`src/rtl/shift_deserializer_pkg.sv`:
```
// Constants shared between the shift_deserializer and the upstream 8-bit shift register.
// Frame geometry defaults and the receive FSM state encoding live here.
package shift_deserializer_pkg;

   localparam int DEFAULT_WIDTH = 8;
   localparam int DEFAULT_SKEW  = 1;

   typedef enum logic {
      IDLE  = 1'b0,
      SHIFT = 1'b1
   } state_t;

endpackage

```
`src/rtl/shift_deserializer_sync_delay.sv`:
```
// DEPTH-stage delay line for the frame-start pulse; a synchronous active-low clear
// drops any pulse still in flight.
module sync_delay #(
   parameter int DEPTH = 2
) (
   input  logic clk,
   input  logic rst,
   input  logic d,
   output logic q
);

   logic [DEPTH-1:0] stage_q;

   always_ff @(posedge clk) begin
      if (!rst) begin
         stage_q <= '0;
      end else begin
         stage_q[0] <= d;
         for (int i = 1; i < DEPTH; i++) begin
            stage_q[i] <= stage_q[i-1];
         end
      end
   end

   assign q = stage_q[DEPTH-1];

endmodule

```
`src/rtl/shift_deserializer.sv`:
```
// Serial-to-parallel receiver for an LSB-first frame stream, with a one-word output
// holding register behind a valid/ready handshake and sticky overrun/frame error flags.
module shift_deserializer
   import shift_deserializer_pkg::*;
#(
   parameter int WIDTH = DEFAULT_WIDTH,
   parameter int SKEW  = DEFAULT_SKEW
) (
   input  logic             clk,
   input  logic             rst,
   input  logic             serial_in,
   input  logic             sync,
   input  logic             ready,
   input  logic             clr_err,
   output logic [WIDTH-1:0] data_out,
   output logic             valid,
   output logic             overrun,
   output logic             frame_err
);

   localparam int CW = $clog2(WIDTH + 1);

   state_t           state_q, state_d;
   logic [CW-1:0]    cnt_q, cnt_d;
   logic [WIDTH-1:0] shreg_q, shreg_d;
   logic [WIDTH-1:0] data_q, data_d;
   logic             valid_q, valid_d;
   logic             ovr_q, ovr_d;
   logic             ferr_q, ferr_d;

   logic             start;
   logic [WIDTH-1:0] shift_word;
   logic             complete;
   logic             ferr_ev;
   logic             ovr_ev;

   // The (SKEW+1)-stage line lands the pulse exactly on the bit-0 sampling edge.
   sync_delay #(
      .DEPTH (SKEW + 1)
   ) u_sync_delay (
      .clk (clk),
      .rst (rst),
      .d   (sync),
      .q   (start)
   );

   assign shift_word = {serial_in, shreg_q[WIDTH-1:1]};

   always_comb begin
      state_d  = state_q;
      cnt_d    = cnt_q;
      shreg_d  = shreg_q;
      complete = 1'b0;
      ferr_ev  = 1'b0;
      case (state_q)
         IDLE: begin
            if (start) begin
               shreg_d = shift_word;
               cnt_d   = CW'(1);
               state_d = SHIFT;
            end
         end
         SHIFT: begin
            shreg_d = shift_word;
            if (start) begin
               // A restart mid-frame reuses the current bit as bit 0 of the new frame.
               cnt_d   = CW'(1);
               ferr_ev = 1'b1;
            end else if (cnt_q == CW'(WIDTH - 1)) begin
               cnt_d    = CW'(WIDTH);
               complete = 1'b1;
               state_d  = IDLE;
            end else begin
               cnt_d = cnt_q + CW'(1);
            end
         end
         default: begin
            state_d = IDLE;
         end
      endcase
   end

   always_comb begin
      data_d  = data_q;
      valid_d = valid_q;
      ovr_ev  = 1'b0;
      if (complete) begin
         if (!valid_q || ready) begin
            data_d  = shift_word;
            valid_d = 1'b1;
         end else begin
            ovr_ev = 1'b1;
         end
      end else if (valid_q && ready) begin
         valid_d = 1'b0;
      end
      // A new error event takes priority over a simultaneous clear.
      ovr_d  = ovr_ev  ? 1'b1 : (clr_err ? 1'b0 : ovr_q);
      ferr_d = ferr_ev ? 1'b1 : (clr_err ? 1'b0 : ferr_q);
   end

   always_ff @(posedge clk) begin
      if (!rst) begin
         state_q <= IDLE;
         cnt_q   <= '0;
         shreg_q <= '0;
         data_q  <= '0;
         valid_q <= 1'b0;
         ovr_q   <= 1'b0;
         ferr_q  <= 1'b0;
      end else begin
         state_q <= state_d;
         cnt_q   <= cnt_d;
         shreg_q <= shreg_d;
         data_q  <= data_d;
         valid_q <= valid_d;
         ovr_q   <= ovr_d;
         ferr_q  <= ferr_d;
      end
   end

   assign data_out  = data_q;
   assign valid     = valid_q;
   assign overrun   = ovr_q;
   assign frame_err = ferr_q;

endmodule

```
`config.mk`:
```
export PLATFORM = ihp-sg13g2
export DESIGN_NAME = shift_deserializer
export DESIGN_NICKNAME = d
export VERILOG_FILES = /design/src/rtl/shift_deserializer_pkg.sv /design/src/rtl/shift_deserializer_sync_delay.sv /design/src/rtl/shift_deserializer.sv
export SDC_FILE = /design/constraint.sdc
export NUM_CORES = 1
export LEC_CHECK = 0
export ABC_AREA = 1
export BUFFER_PORTS_ARGS = -buffer_cell sg13g2_buf_2
export CAP_MARGIN = 10
export CORE_MARGIN = 25
export CORE_UTILIZATION = 50
export DETAILED_ROUTE_END_ITERATION = 7
export PLACE_DENSITY = 0.82
export SKIP_CTS_REPAIR_TIMING = 1
export SLEW_MARGIN = 40
export SYNTH_ARGS = -nofsm -noshare
export SYNTH_HDL_FRONTEND = slang
export SYNTH_HIERARCHICAL = 1
export SYNTH_SLANG_ARGS = --single-unit
```
`constraint.sdc`:
```
create_clock -name clk -period 0.8 [get_ports clk]
set_input_delay 0.04 -clock clk [delete_from_list [all_inputs] [get_ports clk]]
set_output_delay 0.04 -clock clk [all_outputs]
set_load 0.02 [all_outputs]
```
==> qor_table.md, run 1 <==
| Metric | Reported | Unit |
|:---|:---|:---|
| Overall Global Routing Usage | 3.75 | % |
| Post-synthesis instance total | 131 | - |
| Reg-to-reg slack, setup | -0.06 | ns |
| Proportion of synthesized chip area in sequential cells | 57.3 | % |
| Worst setup slack after layout | -0.0554 | ns |
| Storage element area | 1230 | sq um |
| Number of slew-limit violations in the final report | 0 | - |
| Final HPWL from detailed placement | 2790 | um |
| Total Nets Final | 198 | - |
| Post-synthesis cell area | 2140 | sq um |
| Height of the die | 115 | um |
| Avg Cell Area, Syn | 16.3 | sq um |
| Library cell used as clock root buffer | buf_2 | - |
| Type of origin of the critical path | flip-flop | - |
| 1st-pass router iterations | 4 | - |
| Leakage | 90.7 | nW |
| Power density over the cells | 832 | nW/um^2 |
| Final hold violation count | 0 | - |
| Period minus WS final | 0.855 | ns |
| Number of synthesized register bits | 25 | - |
| Clock skew after layout | 0.00187 | ns |
| Tapcell Cnt | 0 | - |
| Worst Hold Slack | 0.0313 | ns |
| Via count of the first global-routing pass | 963 | - |
| Maximum number of pins on one net before global-route repair | 9 | - |
| Vias per std cell | 5.02 | - |
| Grt total ovfl | 0 | - |
| Data arrival time of the critical path | 0.96 | ns |
| Width of the die | 115 | um |
| Top area cells in the synthesized netlist | dfrbpq_1 (57%), nand2_1 (7.1%), a21oi_1 (6.4%) | - |
| Maximum fanout count along the critical path | 8 | - |
| Number of CTS-inserted buffers | 5 | - |
| Number of antenna repair diodes | 0 | - |
| Global-route wire length before repair | 5580 | um |
| Initial core utilization | 54.5 | % |
| Final weighted congestion in routability-driven placement | 0.479 | - |
| PnR Total Power | 2.26 | mW |
| Library cells used by synthesis | 20 | - |
| Maximum clock rate | 1170 | MHz |
| Cell Count Post-Placement | 179 | - |
| Final instance count without filler cells | 193 | - |
| Category of the most critical setup path | reg2reg | - |
| Class of the worst hold path | in2reg | - |
| Share of final-layout standard cells stronger than drive strength 1 | 28.0 | % |
| Max VDD drop | 0.0129 | V |
| Register clock-pin slew on the reported worst setup and hold paths | 0.07 | ns |
| Max transition margin | 94.2 | % |
| # port buffers | 16 | - |
| Die area | 13300 | sq um |
| Floorplan Core Area | 3920 | sq um |
| Unrepaired setup endpoints after global routing | yes | - |
| Via total after detailed routing | 968 | - |
| CTS Sinks | 25 | - |
| DRC Markers | 0 | - |
| Ratio of final minimum period to clock period | 107 | % |
| Failing checks | setup timing | - |
| Sort of element at the end of the critical path | flip-flop | - |
| Antenna-violating nets left | 0 | - |
| Library cell with the largest summed area after synthesis | dfrbpq_1 | - |
| Total of warnings raised by yosys | 4 | - |
| Total of max-cap violations | 0 | - |
| Worst skew pair latency | 0.20 | ns |
| Area growth from synthesis to layout | 27.4 | % |
| Routed length per instance | 18.3 | um |
| Number of fill cells in the layout | 180 | - |
| Ports | 17 | - |
| Row count | 16 | - |
| Post-detailed-routing wire length | 3530 | um |
| Pins over their fanout limit | 0 | - |
| Starting DRT DRC Count | 60 | - |
| Proportion of netlist area held by the largest area contributor | 57.3 | % |
| Final setup viols | 9 | - |
| Maximum buffer depth of the clock tree | 2 | - |
| Result of the run | complete, but fails checks | - |
| Endpoint required time on the critical path | 0.90 | ns |
| Area taken by multi-input logic gates | 749 | sq um |
| # H-tree levels | 2 | - |
| Slew at the pin with the worst max-slew slack | 0.145 | ns |
| Clock tree from TritonCTS | built | - |
| Initial antenna violation count | 0 | - |
==> placed cells by master (no fill, tap or decap), drive strengths merged <==
master	instances
nand4	8
nor3	2
nor4	1
o21ai	8
dlygate4sd3	2
nor2b	8
nand2b	2
xnor2	1
and3	1
nand2	25
inv	28
nand3	3
a21oi	15
dfrbpq	25
nor2	1
tiehi	25
buf	38
==> kinds of logic (layout without fill, tap and decap cells) <==
kind of cell           count (synthesis)  after routing  synth area share, %
flip-flops                            25             25                 57.3
XOR/XNOR                               1              1                0.680
buffers and inverters                 29             68                 8.24
other                                  2             25                0.680
AO/OA/AOI/OAI                         23             23                 9.77
AND/OR/NAND/NOR                       51             51                 23.3
==> power breakdown <==
group          internal, mW  switching (mW)  total, mW
combinational        0.0484          0.0799      0.128
clock                 0.137           0.257      0.394
sequential             1.73          0.0157       1.74
==> worst max-delay path, stage by stage, from the launching register on <==
cell	delay (ns)
dfrbpq_2	0.22
buf_1	0.08
inv_2	0.03
nor3_2	0.11
buf_8	0.11
nand4_1	0.10
nand2_1	0.07
nor2b_2	0.03
==> Yosys cell counts, drive strengths merged <==
| master | n |
|---|---|
| dfrbpq | 25 |
| inv | 25 |
| nand2 | 25 |
| a21oi | 15 |
| nand4 | 8 |
| nor2b | 8 |
| o21ai | 8 |
| buf | 4 |
| nand3 | 3 |
| nand2b | 2 |
| nor3 | 2 |
| tiehi | 2 |
| and3 | 1 |
| nor2 | 1 |
| nor4 | 1 |
| xnor2 | 1 |
==> cell type report <==
type	instances	area share, %
clock buffer	5	1.67
inverter	25	5.33
timing repair buffer	35	12.9
tie	25	6.67
sequential	25	45.3
clock inverter	3	0.600
multi-input combinational	75	27.5
==> path summary, 6_finish.rpt <==
path / from / depth (start not counted) / to
hold reg to reg: u_sync_delay/stage_q[0]$_SDFF_PN0_ / 2 / u_sync_delay/stage_q[1]$_SDFF_PN0_
hold / removal: clr_err / 4 / frame_err$_SDFFE_PN0P_
setup reg to reg: cnt_q[2]$_SDFFE_PN0P_ / 7 / data_out[1]$_SDFFE_PN0P_
setup / recovery: cnt_q[2]$_SDFFE_PN0P_ / 7 / data_out[1]$_SDFFE_PN0P_
==> sequential cells by signal, indices dropped and copies added (netlist names) <==
name                  count
cnt_q                     4
data_out                  8
frame_err                 1
overrun                   1
shreg_q                   7
state_q                   1
u_sync_delay/stage_q      2
valid                     1
==> per-layer routing <==
| layer | track usage (%) | routed length (um) | up-vias |
|---|---|---|---|
| Metal2 | 9.89 | 2000 | 410 |
| Metal3 | 5.55 | 1430 | 23 |
| Metal4 | 0.0678 | 101 | 0 |
| Metal1 | - | - | 535 |
| Metal5 | 0 | 0 | - |
==> per-stage QoR <==
stage | area, sq um | setup WS, ns | TNS (ns) | utilization (%)
global route | 2720 | -0.139 | -1.27 | 69.4
detailed placement | 2550 | -0.0385 | -0.162 | 65.0
CTS | 2610 | -0.0755 | -0.448 | 66.5
floorplan | 2300 | 0.00519 | 0 | -
finish | 2720 | -0.0554 | -0.389 | 69.4
global placement | 2550 | -0.0142 | -0.0467 | 65.0
Power figures use the tool's default switching activity.
==> run 2, diff against run 1 <==
CORE_UTILIZATION = 35   (was 50)
PLACE_DENSITY = 0.62   (was 0.82)
==> run 2 against run 1 <==
The flow still finishes with violations (setup timing). Routed wire length shrank 6.7%. Sequential share of layout area shrank 0.74 points. Worst setup slack gained 0.020 ns. Utilization shrank 22 points. Via count shrank 4.0%. Combinational power grew 8%. Hold slack lost 0.0032 ns. Global-route usage shrank 0.75 points. Sequential cell count is the same. Sequential power is essentially flat. Largest cell class unchanged.
==> qor_table.md, run 2 (synthesis results as in run 1) <==
| Metric | Reported | Unit | Change |
|:---|:---|:---|:---|
| Worst Hold Path EP | u_sync_delay/stage_q[1]$_SDFF_PN0_ | - | was frame_err$_SDFFE_PN0P_ |
| Global-route wire length before repair | 5290 | um | was 5580 um |
| Total of max-cap violations | 0 | - | unchanged |
| Data arrival time of the critical path | 0.91 | ns | was 0.96 ns |
| Maximum number of pins on one net before global-route repair | 9 | - | unchanged |
| Pins over their fanout limit | 0 | - | unchanged |
| Result of the run | complete, but fails checks | - | unchanged |
| Unrepaired setup endpoints after global routing | yes | - | unchanged |
| # port buffers | 16 | - | unchanged |
| Grt peak-use layer | Metal2 | - | unchanged |
| Vias per std cell | 4.79 | - | was 5.02 |
| Final instance count without filler cells | 194 | - | was 193 |
| Endpoint required time on the critical path | 0.88 | ns | was 0.90 ns |
| Height of the die | 128 | um | was 115 um |
| Sort of element at the end of the critical path | flip-flop | - | unchanged |
| Maximum fanout count along the critical path | 4 | - | was 8 |
| R2r startpoint | cnt_q[0]$_SDFFE_PN0P_ | - | was cnt_q[2]$_SDFFE_PN0P_ |
| Critical register-to-register path endpoint | data_out[1]$_SDFFE_PN0P_ | - | unchanged |
| Maximum clock rate | 1200 | MHz | was 1170 MHz |
| Slew at the pin with the worst max-slew slack | 0.150 | ns | was 0.145 ns |
| Metal3 Resource Use GR | 4.63 | % | was 5.55% |
| Worst-case reg-to-reg path depth | 6 | - | was 7 |
| Power density over the cells | 867 | nW/um^2 | was 832 nW/um^2 |
| DRC Markers | 0 | - | unchanged |
| Number of flip-flops under the largest register name | 8 | - | unchanged |
| Final HPWL from detailed placement | 2580 | um | was 2790 um |
| Final weighted congestion in routability-driven placement | 0.493 | - | was 0.479 |
| Starting DRT DRC Count | 45 | - | was 60 |
| Type of origin of the critical path | flip-flop | - | unchanged |
| Floorplan Core Area | 5840 | sq um | was 3920 sq um |
| Worst skew pair latency | 0.19 | ns | was 0.20 ns |
| Class of the worst hold path | in2reg | - | unchanged |
| Metal4 track utilization from global routing | 0 | % | was 0.0678% |
| Tapcell Cnt | 0 | - | unchanged |
| Pre-CTS setup slack | -0.0407 | ns | was -0.0385 ns |
| Leakage | 203 | nW | was 90.7 nW |
| Cell Count Post-Placement | 178 | - | was 179 |
| Number of antenna repair diodes | 0 | - | unchanged |
| Most common cell after layout, fill and taps aside | inv_1 | - |  |
| Max VDD drop | 0.00535 | V | was 0.0129 V |
| Worst setup slack after layout | -0.0359 | ns | was -0.0554 ns |
| Ports | 17 | - | unchanged |
| Grt total ovfl | 0 | - | unchanged |
| Period minus WS final | 0.836 | ns | was 0.855 ns |
| Maximum buffer depth of the clock tree | 2 | - | unchanged |
| Library cell used as clock root buffer | buf_4 | - | was buf_2 |
| Final setup viols | 8 | - | was 9 |
| Max transition margin | 94.0 | % | was 94.2% |
| Row count | 20 | - | was 16 |
| Antenna-violating nets left | 0 | - | unchanged |
| Category of the most critical setup path | reg2reg | - | unchanged |
| CTS Sinks | 25 | - | unchanged |
| Initial antenna violation count | 0 | - | unchanged |
| Number of slew-limit violations in the final report | 0 | - | unchanged |
| Final hold violation count | 0 | - | unchanged |
| 1st-pass router iterations | 4 | - | unchanged |
| # H-tree levels | 2 | - | unchanged |
| Number of CTS-inserted buffers | 5 | - | unchanged |
| Reg-to-reg slack, setup | -0.04 | ns | was -0.06 ns |
| Die area | 16400 | sq um | was 13300 sq um |
| Routed length per instance | 17.0 | um | was 18.3 um |
| Share of final-layout standard cells stronger than drive strength 1 | 28.4 | % | was 28.0% |
| Post-detailed-routing wire length | 3300 | um | was 3530 um |
| Register clock-pin slew on the reported worst setup and hold paths | 0.05 | ns | was 0.07 ns |
| Width of the die | 128 | um | was 115 um |
| Area growth from synthesis to layout | 29.7 | % | was 27.4% |
| Metal2 GRT Util | 7.76 | % | was 9.89% |
| Origin of the worst min-delay path | rst | - | was clr_err |
| Failing checks | setup timing | - | unchanged |
| Most frequent cells in the layout | inv_1 (26), tiehi (25), dfrbpq_1 (20) | - | was inv_1 (25), tiehi (25), buf_2 (22) |
| Total Nets Final | 199 | - | was 198 |
| Ratio of final minimum period to clock period | 104 | % | was 107% |
| Initial core utilization | 36.6 | % | was 54.5% |
| Overall Global Routing Usage | 3.01 | % | was 3.75% |
| Number of stages on the worst hold path | 3 | - | was 4 |
| Via total after detailed routing | 929 | - | was 968 |
| Clock tree from TritonCTS | built | - | unchanged |
| Clock skew after layout | 0.00195 | ns | was 0.00187 ns |
| Via count of the first global-routing pass | 974 | - | was 963 |
## run 2: layout make-up
class                      count  area (sq um)
tie                           25           181
inverter                      25           143
sequential                    25          1230
timing repair buffer          36           388
clock buffer                   5          72.6
multi-input combinational     75           735
fill                         355          3070
clock inverter                 3          16.3
## run 2: stage by stage
step           utilization, %  hold WS [ns]  instance area [sq um]  TNS [ns]  total power [mW]
6_report                 47.4        0.0281                   2770    -0.229              2.40
5_1_grt                  47.4        0.0197                   2770     -1.19              2.49
4_1_cts                  44.8       -0.0304                   2620    -0.450              2.40
3_5_place_dp             43.3         0.185                   2530    -0.243              1.88
3_3_place_gp             43.3         0.182                   2530    -0.124              1.88
2_1_floorplan               -         0.113                   2300         0              1.85
## run 2: per-layer routing
metal	vias up	routed length, um
Metal3	8	1430
Metal4	0	44
Metal1	537	-
Metal2	384	1830
Metal5	-	0
## run 2: worst max-delay path, cell delays in order (launching register included)
cell and delay (ns):
dfrbpq_2 0.20, nand3_1 0.10, nor3_2 0.13, nand2_2 0.07, buf_4 0.09, nand2_1 0.03
nor2b_2 0.09
## run 2: power breakdown
part	switching (mW)	internal, mW	total, mW
sequential	0.0138	1.74	1.75
clock	0.269	0.242	0.511
combinational	0.0801	0.0575	0.138
total	0.363	2.04	2.40
## run 2: worst max-delay path by stage
stage	start	endpoint	slack, ns	cells past startpoint
2_1_floorplan	u_sync_delay/stage_q[1]$_SDFF_PN0_	data_out[0]$_SDFFE_PN0P_	0.005	6
3_3_place_gp	cnt_q[2]$_SDFFE_PN0P_	data_out[4]$_SDFFE_PN0P_	-0.02	5
3_5_place_dp	cnt_q[2]$_SDFFE_PN0P_	data_out[4]$_SDFFE_PN0P_	-0.04	6
4_1_cts	cnt_q[2]$_SDFFE_PN0P_	data_out[6]$_SDFFE_PN0P_	-0.06	5
5_1_grt	cnt_q[2]$_SDFFE_PN0P_	data_out[1]$_SDFFE_PN0P_	-0.12	6
6_report	cnt_q[0]$_SDFFE_PN0P_	data_out[1]$_SDFFE_PN0P_	-0.04	6
==> run 3, diff against run 2 <==
SYNTH_HIERARCHICAL = unset   (was 1)
==> run 3 against run 2 <==
The run still ends with setup timing unresolved. Worst setup slack lost 0.0087 ns. Clock skew grew 0.00056 ns. Clock power is 2% higher. Register-to-register slack barely moved. Routed wire length increased by 9.0%. Critical path depth did not move. Critical path type unchanged. Highest routed layer unchanged.
==> qor_table.md, run 3 <==
| Metric | Reported | Unit | Change |
|:---|:---|:---|:---|
| 1st-pass router iterations | 4 | - | unchanged |
| Initial core utilization | 36.3 | % | was 36.6% |
| Worst setup slack after layout | -0.0446 | ns | was -0.0359 ns |
| Library cell used as clock root buffer | buf_4 | - | unchanged |
| Slew at the pin with the worst max-slew slack | 0.153 | ns | was 0.150 ns |
| Grt peak-use layer | Metal2 | - | unchanged |
| Flip-flop cell with the highest count after synthesis | dfrbpq_1 | - | unchanged |
| Unrepaired setup endpoints after global routing | yes | - | unchanged |
| Share of final-layout standard cells stronger than drive strength 1 | 27.0 | % | was 28.4% |
| Endpoint required time on the critical path | 0.88 | ns | about the same |
| Pins over their fanout limit | 0 | - | unchanged |
| Failing checks | setup timing | - | unchanged |
| Number of antenna repair diodes | 0 | - | unchanged |
| Final hold violation count | 0 | - | unchanged |
| CTS Sinks | 25 | - | unchanged |
| DRC Markers | 0 | - | unchanged |
| Worst skew pair latency | 0.20 | ns | was 0.19 ns |
| Max transition margin | 93.9 | % | was 94.0% |
| Max VDD drop | 0.00554 | V | was 0.00535 V |
| Reg-to-reg slack, setup | -0.04 | ns | about the same |
| Worst Hold Path EP | frame_err$_SDFFE_PN0P_ | - | was u_sync_delay/stage_q[1]$_SDFF_PN0_ |
| Metal2 GRT Util | 8.20 | % | was 7.76% |
| Final setup viols | 8 | - | unchanged |
| Antenna-violating nets left | 0 | - | unchanged |
| Via total after detailed routing | 951 | - | was 929 |
| Cell chain of the critical path | nand3_1 -> nor3_2 -> nand2_2 -> buf_8 -> nand2_1 -> nor2b_2 | - | was nand3_1 -> nor3_2 -> nand2_2 -> buf_4 -> nand2_1 -> nor2b_2 |
| Routed length per instance | 18.3 | um | was 17.0 um |
| # port buffers | 16 | - | unchanged |
| Final HPWL from detailed placement | 2740 | um | was 2580 um |
| PnR Total Power | 2.40 | mW | about the same |
| Category of the most critical setup path | reg2reg | - | unchanged |
| Floorplan Core Area | 5840 | sq um | unchanged |
| Via count of the first global-routing pass | 959 | - | was 974 |
| Number of stages on the worst hold path | 4 | - | was 3 |
| Overall Global Routing Usage | 3.15 | % | was 3.01% |
| # H-tree levels | 2 | - | unchanged |
| Global-route wire length before repair | 5640 | um | was 5290 um |
| Total Nets Final | 201 | - | was 199 |
| Sort of element at the end of the critical path | flip-flop | - | unchanged |
| Most frequent cells in the layout | inv_1 (26), tiehi (25), dfrbpq_1 (21) | - | was inv_1 (26), tiehi (25), dfrbpq_1 (20) |
| Clock skew after layout | 0.00251 | ns | was 0.00195 ns |
| Proportion of synthesized chip area in sequential cells | 57.8 | % | was 57.3% |
| Post-synthesis instance total | 130 | - | was 131 |
| Number of CTS-inserted buffers | 5 | - | unchanged |
| Final weighted congestion in routability-driven placement | 0.496 | - | was 0.493 |
| Register clock-pin slew on the reported worst setup and hold paths | 0.05 | ns | about the same |
| Metal3 Resource Use GR | 4.81 | % | was 4.63% |
| Final core utilization | 47.2 | % | was 47.4% |
| Number of flip-flops under the largest register name | 8 | - | unchanged |
| Cell with the largest stage delay on the worst path | dfrbpq_2 | - | unchanged |
| Post-synthesis cell area | 2120 | sq um | was 2140 sq um |
| Most repeated cell in the gate-level netlist after synthesis | dfrbpq_1 | - | unchanged |
| Largest stage delay, worst path | 0.21 | ns | was 0.20 ns |
| Initial antenna violation count | 0 | - | unchanged |
| Class of the worst hold path | in2reg | - | unchanged |
| Total of max-cap violations | 0 | - | unchanged |
| Starting DRT DRC Count | 41 | - | was 45 |
| Origin of the worst min-delay path | clr_err | - | was rst |
| Vias per std cell | 4.85 | - | was 4.79 |
| Power density over the cells | 869 | nW/um^2 | was 867 nW/um^2 |
| Period minus WS final | 0.845 | ns | was 0.836 ns |
| Number of slew-limit violations in the final report | 0 | - | unchanged |
| Row count | 20 | - | unchanged |
| Type of origin of the critical path | flip-flop | - | unchanged |
| Top cells by count, synth | dfrbpq_1 (25), inv_1 (24), nand2_1 (23) | - | was dfrbpq_1 (25), inv_1 (23), nand2_1 (21) |
| Die area | 16300 | sq um | was 16400 sq um |
| Library cells used by synthesis | 19 | - | was 20 |
| Standard cell area after detailed placement | 2540 | sq um | was 2530 sq um |
| Maximum fanout count along the critical path | 8 | - | was 4 |
| Number of synthesized register bits | 25 | - | unchanged |
| Maximum buffer depth of the clock tree | 2 | - | unchanged |
| Library cell with the largest summed area after synthesis | dfrbpq_1 | - | unchanged |
| Tapcell Cnt | 0 | - | unchanged |
| Clock tree from TritonCTS | built | - | unchanged |
| Grt total ovfl | 0 | - | unchanged |
| Leakage | 206 | nW | was 203 nW |
| Cell area after layout | 2760 | sq um | was 2770 sq um |
| Area growth from synthesis to layout | 30.2 | % | was 29.7% |
| Ratio of final minimum period to clock period | 106 | % | was 104% |
| Proportion of netlist area held by the largest area contributor | 57.8 | % | was 57.3% |
| Data arrival time of the critical path | 0.92 | ns | was 0.91 ns |
| Total of warnings raised by yosys | 1 | - | was 4 |
| Maximum number of pins on one net before global-route repair | 9 | - | unchanged |
| Maximum clock rate | 1180 | MHz | was 1200 MHz |
| Width of the die | 128 | um | about the same |
| Post-detailed-routing wire length | 3590 | um | was 3300 um |
| Top area cells in the synthesized netlist | dfrbpq_1 (58%), nand2_1 (7.9%), a21oi_1 (6.4%) | - | was dfrbpq_1 (57%), nand2_1 (7.1%), a21oi_1 (6.4%) |
| Ports | 17 | - | unchanged |
| Height of the die | 128 | um | about the same |
| Result of the run | complete, but fails checks | - | unchanged |
| Worst-case reg-to-reg path depth | 6 | - | unchanged |
| R2r startpoint | cnt_q[0]$_SDFFE_PN0P_ | - | unchanged |
| Critical register-to-register path endpoint | data_out[6]$_SDFFE_PN0P_ | - | was data_out[1]$_SDFFE_PN0P_ |
| Most common cell after layout, fill and taps aside | inv_1 | - | unchanged |
| Metal4 track utilization from global routing | 0 | % | unchanged |
| Avg Cell Area, Syn | 16.3 | sq um | about the same |
[run 3: cell count changes after synthesis]
cell,before,now
inv_2,1,0
inv_1,23,24
nand2_2,4,2
tiehi,2,1
nand2_1,21,23
[run 3: worst max-delay path by stage]
stage,start,end,slack [ns],cells after the start
after floorplan,u_sync_delay.stage_q[1]$_SDFF_PN0_,data_out[0]$_SDFFE_PN0P_,0.005,6
after global placement,cnt_q[1]$_SDFFE_PN0P_,data_out[4]$_SDFFE_PN0P_,-0.02,5
after detailed placement,cnt_q[1]$_SDFFE_PN0P_,data_out[3]$_SDFFE_PN0P_,-0.04,6
after CTS,cnt_q[1]$_SDFFE_PN0P_,data_out[3]$_SDFFE_PN0P_,-0.06,6
after global routing,cnt_q[0]$_SDFFE_PN0P_,data_out[3]$_SDFFE_PN0P_,-0.10,6
final,cnt_q[0]$_SDFFE_PN0P_,data_out[6]$_SDFFE_PN0P_,-0.04,6
[run 3: logic make-up after synthesis]
kind of cell           count (synthesis)  share of synthesized area [%]
flip-flops                            25                           57.8
buffers and inverters                 29                           8.22
AND/OR/NAND/NOR                       51                           23.1
XOR/XNOR                               1                          0.685
other                                  1                          0.342
AO/OA/AOI/OAI                         23                           9.85
[run 3: metrics by stage]
stage	hold WS, ns	setup WS (ns)	setup TNS [ns]	instances
floorplan	0.123	0.00522	0	154
global placement	0.190	-0.0167	-0.0512	179
detailed placement	0.192	-0.0391	-0.233	179
CTS	-0.0205	-0.0612	-0.424	187
global route	0.0334	-0.101	-0.772	196
finish	0.0423	-0.0446	-0.319	196
[run 3: area by class of cell]
type / count / area, sq um
clock inverter: 3 / 16.3
fill: 352 / 3080
sequential: 25 / 1230
inverter: 25 / 143
clock buffer: 5 / 72.6
multi-input combinational: 75 / 740
timing repair buffer: 38 / 374
tie: 25 / 181
[run 3: layer usage]
metal   up-vias  routed length [um]
Metal5        -                   0
Metal1      540                   -
Metal2      407                2120
Metal3        4                1460
Metal4        0                  13
[run 3: worst max-delay path, delay by kind of cell (launching register included)]
family | cells | cell delay [ns]
flops | 1 | 0.21
buf+inv | 1 | 0.09
simple gates | 5 | 0.43
[run 3: report_power, final]
group | switching, mW | internal [mW] | total, mW
clock | 0.278 | 0.242 | 0.520
sequential | 0.0146 | 1.74 | 1.75
combinational | 0.0779 | 0.0480 | 0.126
